--- config.mk ---
export PLATFORM = asap7
export DESIGN_NAME = multicycle_controller
export DESIGN_NICKNAME = d
export VERILOG_FILES = /design/src/rtl/multicycle_controller.sv
export SDC_FILE = /design/constraint.sdc
export NUM_CORES = 1
export LEC_CHECK = 0
export BUFFER_PORTS_ARGS = -buffer_cell BUFx4_ASAP7_75t_R
export CORE_MARGIN = 3
export CORE_UTILIZATION = 25
export CORNER = BC
export DETAILED_ROUTE_END_ITERATION = 7
export PLACE_DENSITY_LB_ADDON = 0.12
export SLEW_MARGIN = 10
export SYNTH_ARGS = -nofsm -noshare
export SYNTH_HDL_FRONTEND = slang
export SYNTH_SLANG_ARGS = --single-unit
--- constraint.sdc ---
# times in ps, capacitances in fF
create_clock -name i_clk -period 220 [get_ports i_clk]
set_clock_uncertainty 5 [all_clocks]
set_input_delay 11 -clock i_clk [delete_from_list [all_inputs] [get_ports i_clk]]
set_output_delay 11 -clock i_clk [all_outputs]
set_load 5 [all_outputs]
--- src/rtl/multicycle_controller.sv ---
// Multicycle RV32I control unit: Moore sequencer sharing one ALU and one unified memory,
// with memory-ready stalls, full branch compare and illegal-instruction trapping.
//
// state    | meaning
// ---------+--------------------------------------------------------------
// FETCH    | read instruction at PC, PC <= PC+4 once memory is ready
// DECODE   | classify opcode, branch/jal target (OldPC+imm) into ALUOut
// MEMADR   | rs1+imm effective address for lw/sw
// MEMREAD  | load access, hold until memory ready
// MEMWB    | write loaded data to rd
// MEMWRITE | store access, write enable held until memory ready
// EXECR    | register-register ALU op
// EXECI    | register-immediate ALU op
// ALUWB    | write ALUOut to rd
// BRANCH   | rs1-rs2 compare, PC <= target when taken
// JAL      | PC <= target, ALUOut <= OldPC+4 for the link write
// ILLEGAL  | unsupported encoding, parked until reset

module multicycle_controller #(
   parameter int ALUCTRL_W    = 3,
   parameter bit WAIT_MEM     = 1'b1,
   parameter bit TRAP_ILLEGAL = 1'b1
) (
   input  logic                 i_clk,
   input  logic                 i_rst,
   input  logic [6:0]           i_op,
   input  logic [2:0]           i_funct3,
   input  logic                 i_funct7b5,
   input  logic                 i_zero,
   input  logic                 i_lt,
   input  logic                 i_ltu,
   input  logic                 i_mem_ready,
   output logic                 o_pcwrite,
   output logic                 o_adrsrc,
   output logic                 o_memwrite,
   output logic                 o_irwrite,
   output logic                 o_regwrite,
   output logic [1:0]           o_resultsrc,
   output logic [1:0]           o_alusrca,
   output logic [1:0]           o_alusrcb,
   output logic [2:0]           o_immsrc,
   output logic [ALUCTRL_W-1:0] o_alucrtl,
   output logic                 o_illegal
);

   localparam logic [6:0] OP_LOAD  = 7'b0000011;
   localparam logic [6:0] OP_STORE = 7'b0100011;
   localparam logic [6:0] OP_R     = 7'b0110011;
   localparam logic [6:0] OP_I     = 7'b0010011;
   localparam logic [6:0] OP_B     = 7'b1100011;
   localparam logic [6:0] OP_JAL   = 7'b1101111;

   localparam logic [2:0] ALU_ADD  = 3'b000;
   localparam logic [2:0] ALU_SUB  = 3'b001;
   localparam logic [2:0] ALU_AND  = 3'b010;
   localparam logic [2:0] ALU_OR   = 3'b011;
   localparam logic [2:0] ALU_XOR  = 3'b100;
   localparam logic [2:0] ALU_SLT  = 3'b101;
   localparam logic [2:0] ALU_SLTU = 3'b110;

   typedef enum logic [3:0] {
      S_FETCH, S_DECODE, S_MEMADR, S_MEMREAD, S_MEMWB, S_MEMWRITE,
      S_EXECR, S_EXECI, S_ALUWB, S_BRANCH, S_JAL, S_ILLEGAL
   } state_t;

   state_t     r_state;
   state_t     w_next;
   logic       w_rdy;
   logic       w_is_load, w_is_store, w_is_r, w_is_i, w_is_b, w_is_jal;
   logic       w_bad;
   logic       w_taken;
   logic [2:0] w_alu_dec;
   logic [2:0] w_alu;
   logic [2:0] w_immsrc;

   assign w_rdy      = i_mem_ready | !WAIT_MEM;
   assign w_is_load  = (i_op == OP_LOAD);
   assign w_is_store = (i_op == OP_STORE);
   assign w_is_r     = (i_op == OP_R);
   assign w_is_i     = (i_op == OP_I);
   assign w_is_b     = (i_op == OP_B);
   assign w_is_jal   = (i_op == OP_JAL);

   // No shifter in the datapath, so shift encodings trap along with unknown ops
   assign w_bad = !(w_is_load | w_is_store | w_is_r | w_is_i | w_is_b | w_is_jal)
                | ((w_is_r | w_is_i) & ((i_funct3 == 3'b001) | (i_funct3 == 3'b101)))
                | (w_is_b & ((i_funct3 == 3'b010) | (i_funct3 == 3'b011)))
                | ((w_is_load | w_is_store) & (i_funct3 != 3'b010));

   always_comb begin
      w_alu_dec = ALU_ADD;
      case (i_funct3)
         3'b000:  w_alu_dec = (w_is_r & i_funct7b5) ? ALU_SUB : ALU_ADD;
         3'b010:  w_alu_dec = ALU_SLT;
         3'b011:  w_alu_dec = ALU_SLTU;
         3'b100:  w_alu_dec = ALU_XOR;
         3'b110:  w_alu_dec = ALU_OR;
         3'b111:  w_alu_dec = ALU_AND;
         default: w_alu_dec = ALU_ADD;
      endcase
   end

   always_comb begin
      w_taken = 1'b0;
      case (i_funct3)
         3'b000:  w_taken = i_zero;
         3'b001:  w_taken = !i_zero;
         3'b100:  w_taken = i_lt;
         3'b101:  w_taken = !i_lt;
         3'b110:  w_taken = i_ltu;
         3'b111:  w_taken = !i_ltu;
         default: w_taken = 1'b0;
      endcase
   end

   always_comb begin
      w_immsrc = 3'b000;
      if (w_is_store)    w_immsrc = 3'b001;
      else if (w_is_b)   w_immsrc = 3'b010;
      else if (w_is_jal) w_immsrc = 3'b011;
   end

   always_ff @(posedge i_clk) begin
      if (i_rst) r_state <= S_FETCH;
      else       r_state <= w_next;
   end

   always_comb begin
      w_next      = r_state;
      o_pcwrite   = 1'b0;
      o_adrsrc    = 1'b0;
      o_memwrite  = 1'b0;
      o_irwrite   = 1'b0;
      o_regwrite  = 1'b0;
      o_resultsrc = 2'b00;
      o_alusrca   = 2'b00;
      o_alusrcb   = 2'b00;
      o_illegal   = 1'b0;
      o_immsrc    = w_immsrc;
      w_alu       = ALU_ADD;
      case (r_state)
         S_FETCH: begin
            o_alusrcb   = 2'b10;
            o_resultsrc = 2'b10;
            o_irwrite   = w_rdy;
            o_pcwrite   = w_rdy;
            if (w_rdy) w_next = S_DECODE;
         end
         S_DECODE: begin
            o_alusrca = 2'b01;
            o_alusrcb = 2'b01;
            if (w_bad)                        w_next = TRAP_ILLEGAL ? S_ILLEGAL : S_FETCH;
            else if (w_is_load | w_is_store)  w_next = S_MEMADR;
            else if (w_is_r)                  w_next = S_EXECR;
            else if (w_is_i)                  w_next = S_EXECI;
            else if (w_is_b)                  w_next = S_BRANCH;
            else                              w_next = S_JAL;
         end
         S_MEMADR: begin
            o_alusrca = 2'b10;
            o_alusrcb = 2'b01;
            w_next    = w_is_store ? S_MEMWRITE : S_MEMREAD;
         end
         S_MEMREAD: begin
            o_adrsrc = 1'b1;
            if (w_rdy) w_next = S_MEMWB;
         end
         S_MEMWB: begin
            o_resultsrc = 2'b01;
            o_regwrite  = 1'b1;
            w_next      = S_FETCH;
         end
         S_MEMWRITE: begin
            o_adrsrc   = 1'b1;
            o_memwrite = 1'b1;
            if (w_rdy) w_next = S_FETCH;
         end
         S_EXECR: begin
            o_alusrca = 2'b10;
            o_alusrcb = 2'b00;
            w_alu     = w_alu_dec;
            w_next    = S_ALUWB;
         end
         S_EXECI: begin
            o_alusrca = 2'b10;
            o_alusrcb = 2'b01;
            w_alu     = w_alu_dec;
            w_next    = S_ALUWB;
         end
         S_ALUWB: begin
            o_regwrite = 1'b1;
            w_next     = S_FETCH;
         end
         S_BRANCH: begin
            o_alusrca = 2'b10;
            o_alusrcb = 2'b00;
            w_alu     = ALU_SUB;
            o_pcwrite = w_taken;
            w_next    = S_FETCH;
         end
         S_JAL: begin
            o_alusrca = 2'b01;
            o_alusrcb = 2'b10;
            o_pcwrite = 1'b1;
            w_next    = S_ALUWB;
         end
         S_ILLEGAL: begin
            o_illegal = 1'b1;
         end
         default: w_next = S_FETCH;
      endcase

      o_alucrtl      = '0;
      o_alucrtl[2:0] = w_alu;

      // Reset squelches every output so an aborted instruction cannot write
      if (i_rst) begin
         o_pcwrite   = 1'b0;
         o_adrsrc    = 1'b0;
         o_memwrite  = 1'b0;
         o_irwrite   = 1'b0;
         o_regwrite  = 1'b0;
         o_resultsrc = 2'b00;
         o_alusrca   = 2'b00;
         o_alusrcb   = 2'b00;
         o_immsrc    = 3'b000;
         o_alucrtl   = '0;
         o_illegal   = 1'b0;
      end
   end

endmodule

==> results of run 1 <==
## worst min path at each step
stage,endpoint,slack [ps],start,cells after the start
floorplan,r_state[0],25,i_rst,2
global placement,r_state[0],47,i_rst,3
detailed placement,r_state[0],47,i_rst,3
CTS,r_state[0],19,i_rst,3
global route,r_state[0],19,i_rst,3
finish,r_state[0],20,i_rst,3
## synth_stat cells (4+ instances only)
library cell / n
NOR2x1: 5
OA21x2: 7
OR4x1: 4
AND2x2: 8
AND4x1: 8
AND3x1: 19
OA211x2: 7
BUFx2: 6
DFFHQNx1: 4
INVx1: 13
AO21x1: 8
OR3x1: 4
## worst max-delay path, stage by stage, from the launching register on
cell and delay (ps):
DFFHQNx1 54, INVx1 29, AND3x1 28, OA211x2 21
OA21x2 16, BUFx4 20
## metrics by stage
stage / worst slack [ps] / total power [mW] / util / cell area (um2)
finish: 8.01 / 0.471 / 0.364 / 17.2
global route: 1.70 / 0.492 / 0.364 / 17.2
CTS: 8.30 / 0.475 / 0.364 / 17.2
detailed placement: 35.7 / 0.444 / 0.359 / 17.0
global placement: 37.2 / 0.447 / 0.359 / 17.0
floorplan: 46.7 / 0.370 / - / 12.4
## cell usage in the layout (no fill, tap or decap), types with 2 or more instances in the layout
master	count
AND4x1	8
NAND2x1	3
NOR2x1	5
OA21x2	7
BUFx4	33
XNOR2x2	2
AND2x2	8
AOI21x1	3
BUFx3	5
AO32x1	2
OR5x1	2
OA211x2	7
AO21x1	8
INVx1	13
OR2x2	2
XOR2x2	3
OR3x1	4
OR4x1	4
DFFHQNx1	4
AND3x1	19
AND5x1	2
BUFx2	3
## cell type report
type                            count  share of cell area
Tap cell                           50              0.0845
Multi-Input combinational cell     96               0.579
Tie cell                            1             0.00254
Inverter                           13              0.0330
Timing Repair Buffer               38               0.221
Clock buffer                        3              0.0127
Sequential cell                     4              0.0676
## logic make-up after synthesis
logic type / synth area share
xor gates and xnor gates: 0.0785
other: 0.00352
AOI/OAI and AO/OA: 0.253
DFF: 0.0938
buffers and inverters: 0.0996
and+or+nand+nor: 0.471
## power breakdown
| part | leakage [nW] | switching (mW) | internal [mW] |
|---|---|---|---|
| Clock | 0.130 | 0.0117 | 0.0180 |
| Sequential | 0.646 | 0.0151 | 0.0480 |
| Combinational | 11.2 | 0.189 | 0.189 |
## layer usage
metal  global-route usage  vias up  wire length (um)
M7                      0        -                 0
M1                      -      511                 -
M3                 0.0500       66               172
M4                 0.0220       32                50
M5                 0.0181        0                45
M2                 0.0491      654               120
M6                      0        0                 0
==> run_results.csv, run 1 <==
group,metric,value,unit
floorplanning,dieHeight,13.1,um
cells_and_area,largest_register_ff_count,4,
placed_design,dp_cells,202,
detailed_routing,drc_errors,0,
floorplanning,die_w,13.1,um
cells_and_area,max_flop_register,"r_state",
critical_path,crit-reg2reg-launch,"r_state[1]",
detailed_routing,wl_per_cell,1.90,um
cells_and_area,stdcell_count,205,
floorplanning,ios,35,
timing,tns,0,ps
global_route,grt_pass1_wl,607,um
cells_and_area,fill_cells,253,
detailed_routing,antenna_left,0,
timing,min_period_over_period,0.964,
clocking,cts_buffers,3,
timing,whs,19.9,ps
clocking,cts.sinks,4,
power,powerDensity,27300,nW/um2
cells_and_area,seqCellArea,1.17,um2
clocking,clk_latency,26,ps
yosys,synth_flop_cell,"DFFHQNx1",
flow_run,max_cap_viol_count,0,
global_route,grt_max_degree,15,
critical_path,arrival,196,ps
timing,worstMarginPinSlew,49.4,ps
cells_and_area,fin_nets,174,
hold_path,hold_class,"in2reg",
yosys,synth_top_area_cell,"AND3x1",
yosys,yosysSeqAreaShare,0.0938,
critical_path,r2r_end,"r_state[1]",
floorplanning,core-area,47.4,um2
power,leakagePower,11.9,nW
placed_design,io_buffers,33,
critical_path,critPathLaunchType,"flop",
clocking,cts-root-buf,"BUFx2",
cells_and_area,area_growth,38.7,%
yosys,synthDistinctLibCells,30,
run_status,outcome,"completed",
timing,rsz0062_at_grt,"false",
critical_path,r2r_setup_slack,38,ps
yosys,async_reset_ff_frac,0,
yosys,synth.avg_cell_area,0.102,um2
critical_path,crit_start,"r_state[1]",
floorplanning,initial_core_util,0.262,
timing,setup_viol,0,
critical_path,endpoint_kind,"primary output",
cells_and_area,layout_top_registers,"r_state x4",
clocking,htree_levels,1,
clocking,clk_path_buf_depth,2,
timing,timing.fmax,4720,MHz
detailed_routing,num_vias,1263,
placed_design,place_congestion,0.490,
placed_design,hpwl,332,um
detailed_routing,wl,389,um
clocking,cts_tree,"built",
timing,slew_headroom,0.846,
cells_and_area,antennaDiodeCount,0,
clocking,cts_resized,0,
detailed_routing,drt_iter0_markers,42,
yosys,netlist_area,12.4,um2
yosys,ys_seq_elements,4,
yosys,syn-num-nets,139,
floorplanning,num_rows,25,
power,max-vdd-ir-drop,3.78,mV
global_route,grt_overflow,0,
global_route,grt_pass1_vias,1206,
detailed_routing,vias_per_cell,6.16,
critical_path,critical_path_class,"reg2out",
critical_path,cp_max_fo,8,
critical_path,cp.required,204,ps
timing,maxSlewViolCount,0,
cells_and_area,drive_above_1_share,0.471,
clocking,ctsHoldBuffers,0,
yosys,synth_area_leaders,"AND3x1 (13%), DFFHQNx1 (9.4%), AND4x1 (6.6%)",
yosys,synthCells,122,
clocking,cts_setup_buffers,0,
timing,hold_viol_final,0,
yosys,synth_top_area_share,0.134,
detailed_routing,firstDrtPassIters,3,
yosys,ys_warn_count,1,
critical_path,critPathCapture,"o_pcwrite",
critical_path,rr_worst_depth,5,
clocking,path_clk_slew,7,ps
floorplanning,die_area,170,um2
cells_and_area,multi_input_area,9.99,um2
timing,period_minus_slack,212,ps
global_route,track_usage,0.0281,
No activity file was read; power rests on OpenSTA's default activity.
==> run 2: changes to the inputs <==
--- a/config.mk
+++ b/config.mk
@@ -5,11 +5,12 @@
 export SDC_FILE = /design/constraint.sdc
 export NUM_CORES = 1
 export LEC_CHECK = 0
-export BUFFER_PORTS_ARGS = -buffer_cell BUFx4_ASAP7_75t_R
+export CORE_ASPECT_RATIO = 0.6
 export CORE_MARGIN = 3
 export CORE_UTILIZATION = 25
 export CORNER = BC
 export DETAILED_ROUTE_END_ITERATION = 7
+export DONT_BUFFER_PORTS = 1
 export PLACE_DENSITY_LB_ADDON = 0.12
 export SLEW_MARGIN = 10
 export SYNTH_ARGS = -nofsm -noshare
==> run_results.csv, run 2 (same netlist as run 1, synthesis figures left out) <==
group,metric,value,unit
floorplanning,dieHeight,11.5,um
cells_and_area,final_common_cell,"AND3x1",
clocking,clk_path_buf_depth,2,
hold_path,hold-path-endpoint,"r_state[2]",
detailed_routing,drc_errors,0,
clocking,cts-root-buf,"BUFx2",
placed_design,dpl_worst_slack,38.3,ps
floorplanning,num_rows,19,
run_status,outcome,"completed",
detailed_routing,firstDrtPassIters,2,
clocking,clk_latency,25,ps
floorplanning,ios,35,
detailed_routing,vias_per_cell,7.36,
cells_and_area,fill_cells,255,
hold_path,hold_class,"in2reg",
timing,timing.fmax,5200,MHz
critical_path,endpoint_kind,"primary output",
power,power_frac_clock,0.068,
clocking,htree_levels,1,
timing,min_period_over_period,0.874,
timing,period_minus_slack,192,ps
power,max-vdd-ir-drop,6.54,mV
timing,rsz0062_at_grt,"false",
detailed_routing,wl_per_cell,2.44,um
power,seqPwrFrac,0.141,
clocking,cts_resized,0,
power,combPwrFrac,0.791,
clocking,cts_tree,"built",
cells_and_area,fin_nets,144,
critical_path,arrival,176,ps
power,leakagePower,9.28,nW
timing,setup_viol,0,
global_route,grt_pass1_vias,1108,
critical_path,r2r_setup_slack,40,ps
clocking,cts_setup_buffers,0,
critical_path,critical_path_class,"reg2out",
hold_path,holdPathStages,2,
power,swShare,0.480,
placed_design,hpwl,334,um
timing,slew_headroom,0.805,
detailed_routing,num_vias,1199,
timing,whs,7.16,ps
floorplanning,die_w,15.1,um
cells_and_area,drive_above_1_share,0.344,
floorplanning,core-area,46.5,um2
global_route,track_usage,0.0270,
hold_path,hp-start,"i_op[4]",
global_route,grt_pass1_wl,600,um
clocking,cts_buffers,3,
power,powerDensity,31400,nW/um2
placed_design,place_congestion,0.527,
detailed_routing,wl,397,um
critical_path,critPathLaunchType,"flop",
cells_and_area,antennaDiodeCount,0,
power,switching_power,0.208,mW
clocking,cts.sinks,4,
critical_path,r2r_end,"r_state[2]",
critical_path,rr_worst_depth,6,
timing,maxSlewViolCount,0,
cells_and_area,layout_top_registers,"r_state x4",
timing,setup_ws,27.6,ps
global_route,grt_max_degree,18,
placed_design,io_buffers,0,
critical_path,cp.required,204,ps
flow_run,max_cap_viol_count,0,
cells_and_area,area_growth,10.8,%
cells_and_area,most-common-layout-cells,"AND3x1 (19), INVx1 (13), AND2x2 (8), AND4x1 (8), AO21x1 (8)",
critical_path,cp_max_fo,10,
cells_and_area,largest_register_ff_count,4,
timing,tns,0,ps
power,internal_power,0.225,mW
detailed_routing,antenna_left,0,
timing,hold_viol_final,0,
clocking,path_clk_slew,8,ps
global_route,grt_overflow,0,
timing,worstMarginPinSlew,62.4,ps
floorplanning,initial_core_util,0.267,
floorplanning,die_area,173,um2
cells_and_area,max_flop_register,"r_state",
critical_path,crit-reg2reg-launch,"r_state[2]",
detailed_routing,drt_iter0_markers,28,
## run 2: power by group through the flow
stage / clock (mW) / combinational, mW / sequential, mW
2_1_floorplan: 0 / 0.311 / 0.0588
3_3_place_gp: 0 / 0.346 / 0.0615
3_5_place_dp: 0 / 0.344 / 0.0616
4_1_cts: 0.0299 / 0.345 / 0.0612
5_1_grt: 0.0309 / 0.359 / 0.0623
6_report: 0.0294 / 0.343 / 0.0611
## run 2: cell type report
cell class	instances	area, um2	share of cell area
clock buffers	3	0.219	0.0159
multi-input cells	96	9.99	0.725
well taps	38	1.11	0.0804
tie cells	1	0.0437	0.00317
flip-flops and latches	4	1.17	0.0847
repair buffers	8	0.685	0.0497
inverters	13	0.569	0.0413
## run 2: critical path, stage by stage (launching register included)
cell,delay [ps]
DFFHQNx1,52
BUFx3,25
NOR2x1,13
AND3x1,14
AO32x1,21
OA21x2,24
## run 2: metal layers
metal  part of all wire  track usage  wire length, um  vias up
M7                    0            0                0        -
M6                    0            0                0        0
M1                    -            -                -      451
M2                 0.33       0.0517              131      628
M3                 0.42       0.0451              167       94
M4                 0.15       0.0220               58       26
M5                 0.10       0.0155               40        0
## run 2: how the worst max path moves through the flow
| stage | slack (ps) | to | start |
|---|---|---|---|
| final | 28 | o_pcwrite | r_state[0] |
| after global routing | 22 | o_pcwrite | r_state[0] |
| after CTS | 26 | o_pcwrite | r_state[0] |
| after detailed placement | 38 | r_state[2] | r_state[2] |
| after global placement | 36 | r_state[2] | r_state[2] |
| after floorplan | 47 | r_state[1] | r_state[0] |
## run 2: repair_timing
item                       4_1_cts  5_1_grt
setup endpoints to repair        0        0
hold buffers                     1        0
hold endpoints to repair         1        0
## run 2: stage by stage
| stage | utilization | power (mW) | instance area [um2] | std cells |
|---|---|---|---|---|
| after CTS | 0.296 | 0.436 | 13.8 | 163 |
| final | 0.296 | 0.433 | 13.8 | 163 |
| after floorplan | - | 0.370 | 12.4 | 122 |
| after global routing | 0.296 | 0.452 | 13.8 | 163 |
| after detailed placement | 0.290 | 0.405 | 13.5 | 159 |
| after global placement | 0.290 | 0.407 | 13.5 | 159 |
==> run 3: changes to the inputs <==
--- a/constraint.sdc
+++ b/constraint.sdc
@@ -3,4 +3,4 @@
 set_clock_uncertainty 5 [all_clocks]
 set_input_delay 11 -clock i_clk [delete_from_list [all_inputs] [get_ports i_clk]]
 set_output_delay 11 -clock i_clk [all_outputs]
-set_load 5 [all_outputs]
+set_load 2 [all_outputs]
==> run_results.csv, run 3 (same netlist as run 1, synthesis figures left out) <==
group,metric,value,unit
run_status,outcome,"completed",
critical_path,critical_path_class,"reg2out",
power,p_total,0.402,mW
detailed_routing,num_vias,1165,
critical_path,cp_max_fo,12,
clocking,cts_buffers,3,
timing,slew_headroom,0.813,
global_route,grt_pass1_wl,583,um
timing,timing.fmax,5380,MHz
clocking,cts-root-buf,"BUFx2",
cells_and_area,fin_nets,143,
global_route,grt_pass1_vias,1038,
placed_design,io_buffers,0,
critical_path,endpoint_kind,"primary output",
detailed_routing,drc_errors,0,
clocking,htree_levels,1,
critical_path,r2r_setup_slack,44,ps
floorplanning,core-area,46.5,um2
floorplanning,dieHeight,11.5,um
clocking,cts_resized,0,
detailed_routing,antenna_left,0,
floorplanning,ios,35,
detailed_routing,wl_per_cell,2.37,um
clocking,clk_latency,25,ps
power,powerDensity,29400,nW/um2
power,leakagePower,9.21,nW
placed_design,hpwl,319,um
detailed_routing,vias_per_cell,7.19,
timing,whs,6.55,ps
clocking,ctsHoldBuffers,1,
cells_and_area,drive_above_1_share,0.339,
timing,hold_viol_final,0,
floorplanning,initial_core_util,0.267,
timing,worstMarginPinSlew,60.0,ps
critical_path,cpMaxStageDelayCell,"DFFHQNx1",
cells_and_area,most-common-layout-cells,"AND3x1 (19), INVx1 (13), AND2x2 (8), AND4x1 (8), AO21x1 (8)",
timing,min_period_over_period,0.845,
detailed_routing,drt_iter0_markers,62,
timing,setup_viol,0,
cells_and_area,layout_top_registers,"r_state x4",
global_route,track_usage,0.0265,
global_route,grt_max_degree,18,
clocking,cts.sinks,4,
critical_path,cpPeakStageDelay,48,ps
cells_and_area,area_growth,10.1,%
cells_and_area,fin_area,13.7,um2
critical_path,crit_chain,"BUFx3 > NOR2x1 > AND3x1 > AO32x1 > OA21x2",
timing,tns,0,ps
cells_and_area,post-route-util,0.294,
floorplanning,die_w,15.1,um
floorplanning,die_area,173,um2
flow_run,max_cap_viol_count,0,
detailed_routing,firstDrtPassIters,2,
clocking,cts_setup_buffers,0,
cells_and_area,antennaDiodeCount,0,
timing,rsz0062_at_grt,"false",
floorplanning,num_rows,19,
timing,maxSlewViolCount,0,
clocking,clk_path_buf_depth,2,
cells_and_area,max_flop_register,"r_state",
critical_path,path_delay_family,"flip-flops",
clocking,path_clk_slew,7,ps
power,max-vdd-ir-drop,6.39,mV
critical_path,cp.required,204,ps
cells_and_area,final_common_cell,"AND3x1",
critical_path,critPathLaunchType,"flop",
placed_design,place_congestion,0.516,
timing,period_minus_slack,186,ps
global_route,grt_overflow,0,
critical_path,arrival,170,ps
detailed_routing,wl,384,um
cells_and_area,largest_register_ff_count,4,
critical_path,path_buf_inv,1,
clocking,cts_tree,"built",
hold_path,hold_class,"in2reg",
placed_design,placed_cell_area,13.4,um2
-- run 3: worst reg2reg max path, stage delays in order, from the launching register on --
cell	delay, ps
DFFHQNx1	45
BUFx3	26
NAND2x1	15
OR3x1	28
AOI21x1	11
AO32x1	19
OA211x2	19
-- run 3: per-layer routing --
layer,GRT usage,share of wire,wire length (um)
M2,0.0500,0.32,123
M3,0.0443,0.41,158
M4,0.0231,0.16,62
M5,0.0142,0.10,40
M6,0,0,0
M7,0,0,0
-- run 3: path summary, 6_finish.rpt --
kind,to,start,cells past startpoint
hold / removal,r_state[2],i_op[4],2
setup reg to reg,r_state[2],r_state[2],6
hold reg to reg,r_state[2],r_state[0],3
setup / recovery,o_pcwrite,r_state[0],5
-- run 3: metrics by stage --
stage          setup WS (ps)  cells
4_1_cts                 34.1    162
3_3_place_gp            37.2    158
6_report                34.1    162
5_1_grt                 27.6    162
2_1_floorplan           46.7    122
3_5_place_dp            41.8    158
-- run 3: cell type report --
type / instances / area, um2
clock buffer: 3 / 0.219
multi-input combinational: 96 / 9.99
tap: 38 / 1.11
tie: 1 / 0.0437
timing repair buffer: 7 / 0.598
sequential: 4 / 1.17
fill: 247 / 32.8
inverter: 13 / 0.569
-- run 3: power by group --
group          internal [mW]  switching, mW
Clock                 0.0179         0.0113
Combinational          0.155          0.158
Sequential            0.0479         0.0115
Total                  0.221          0.181
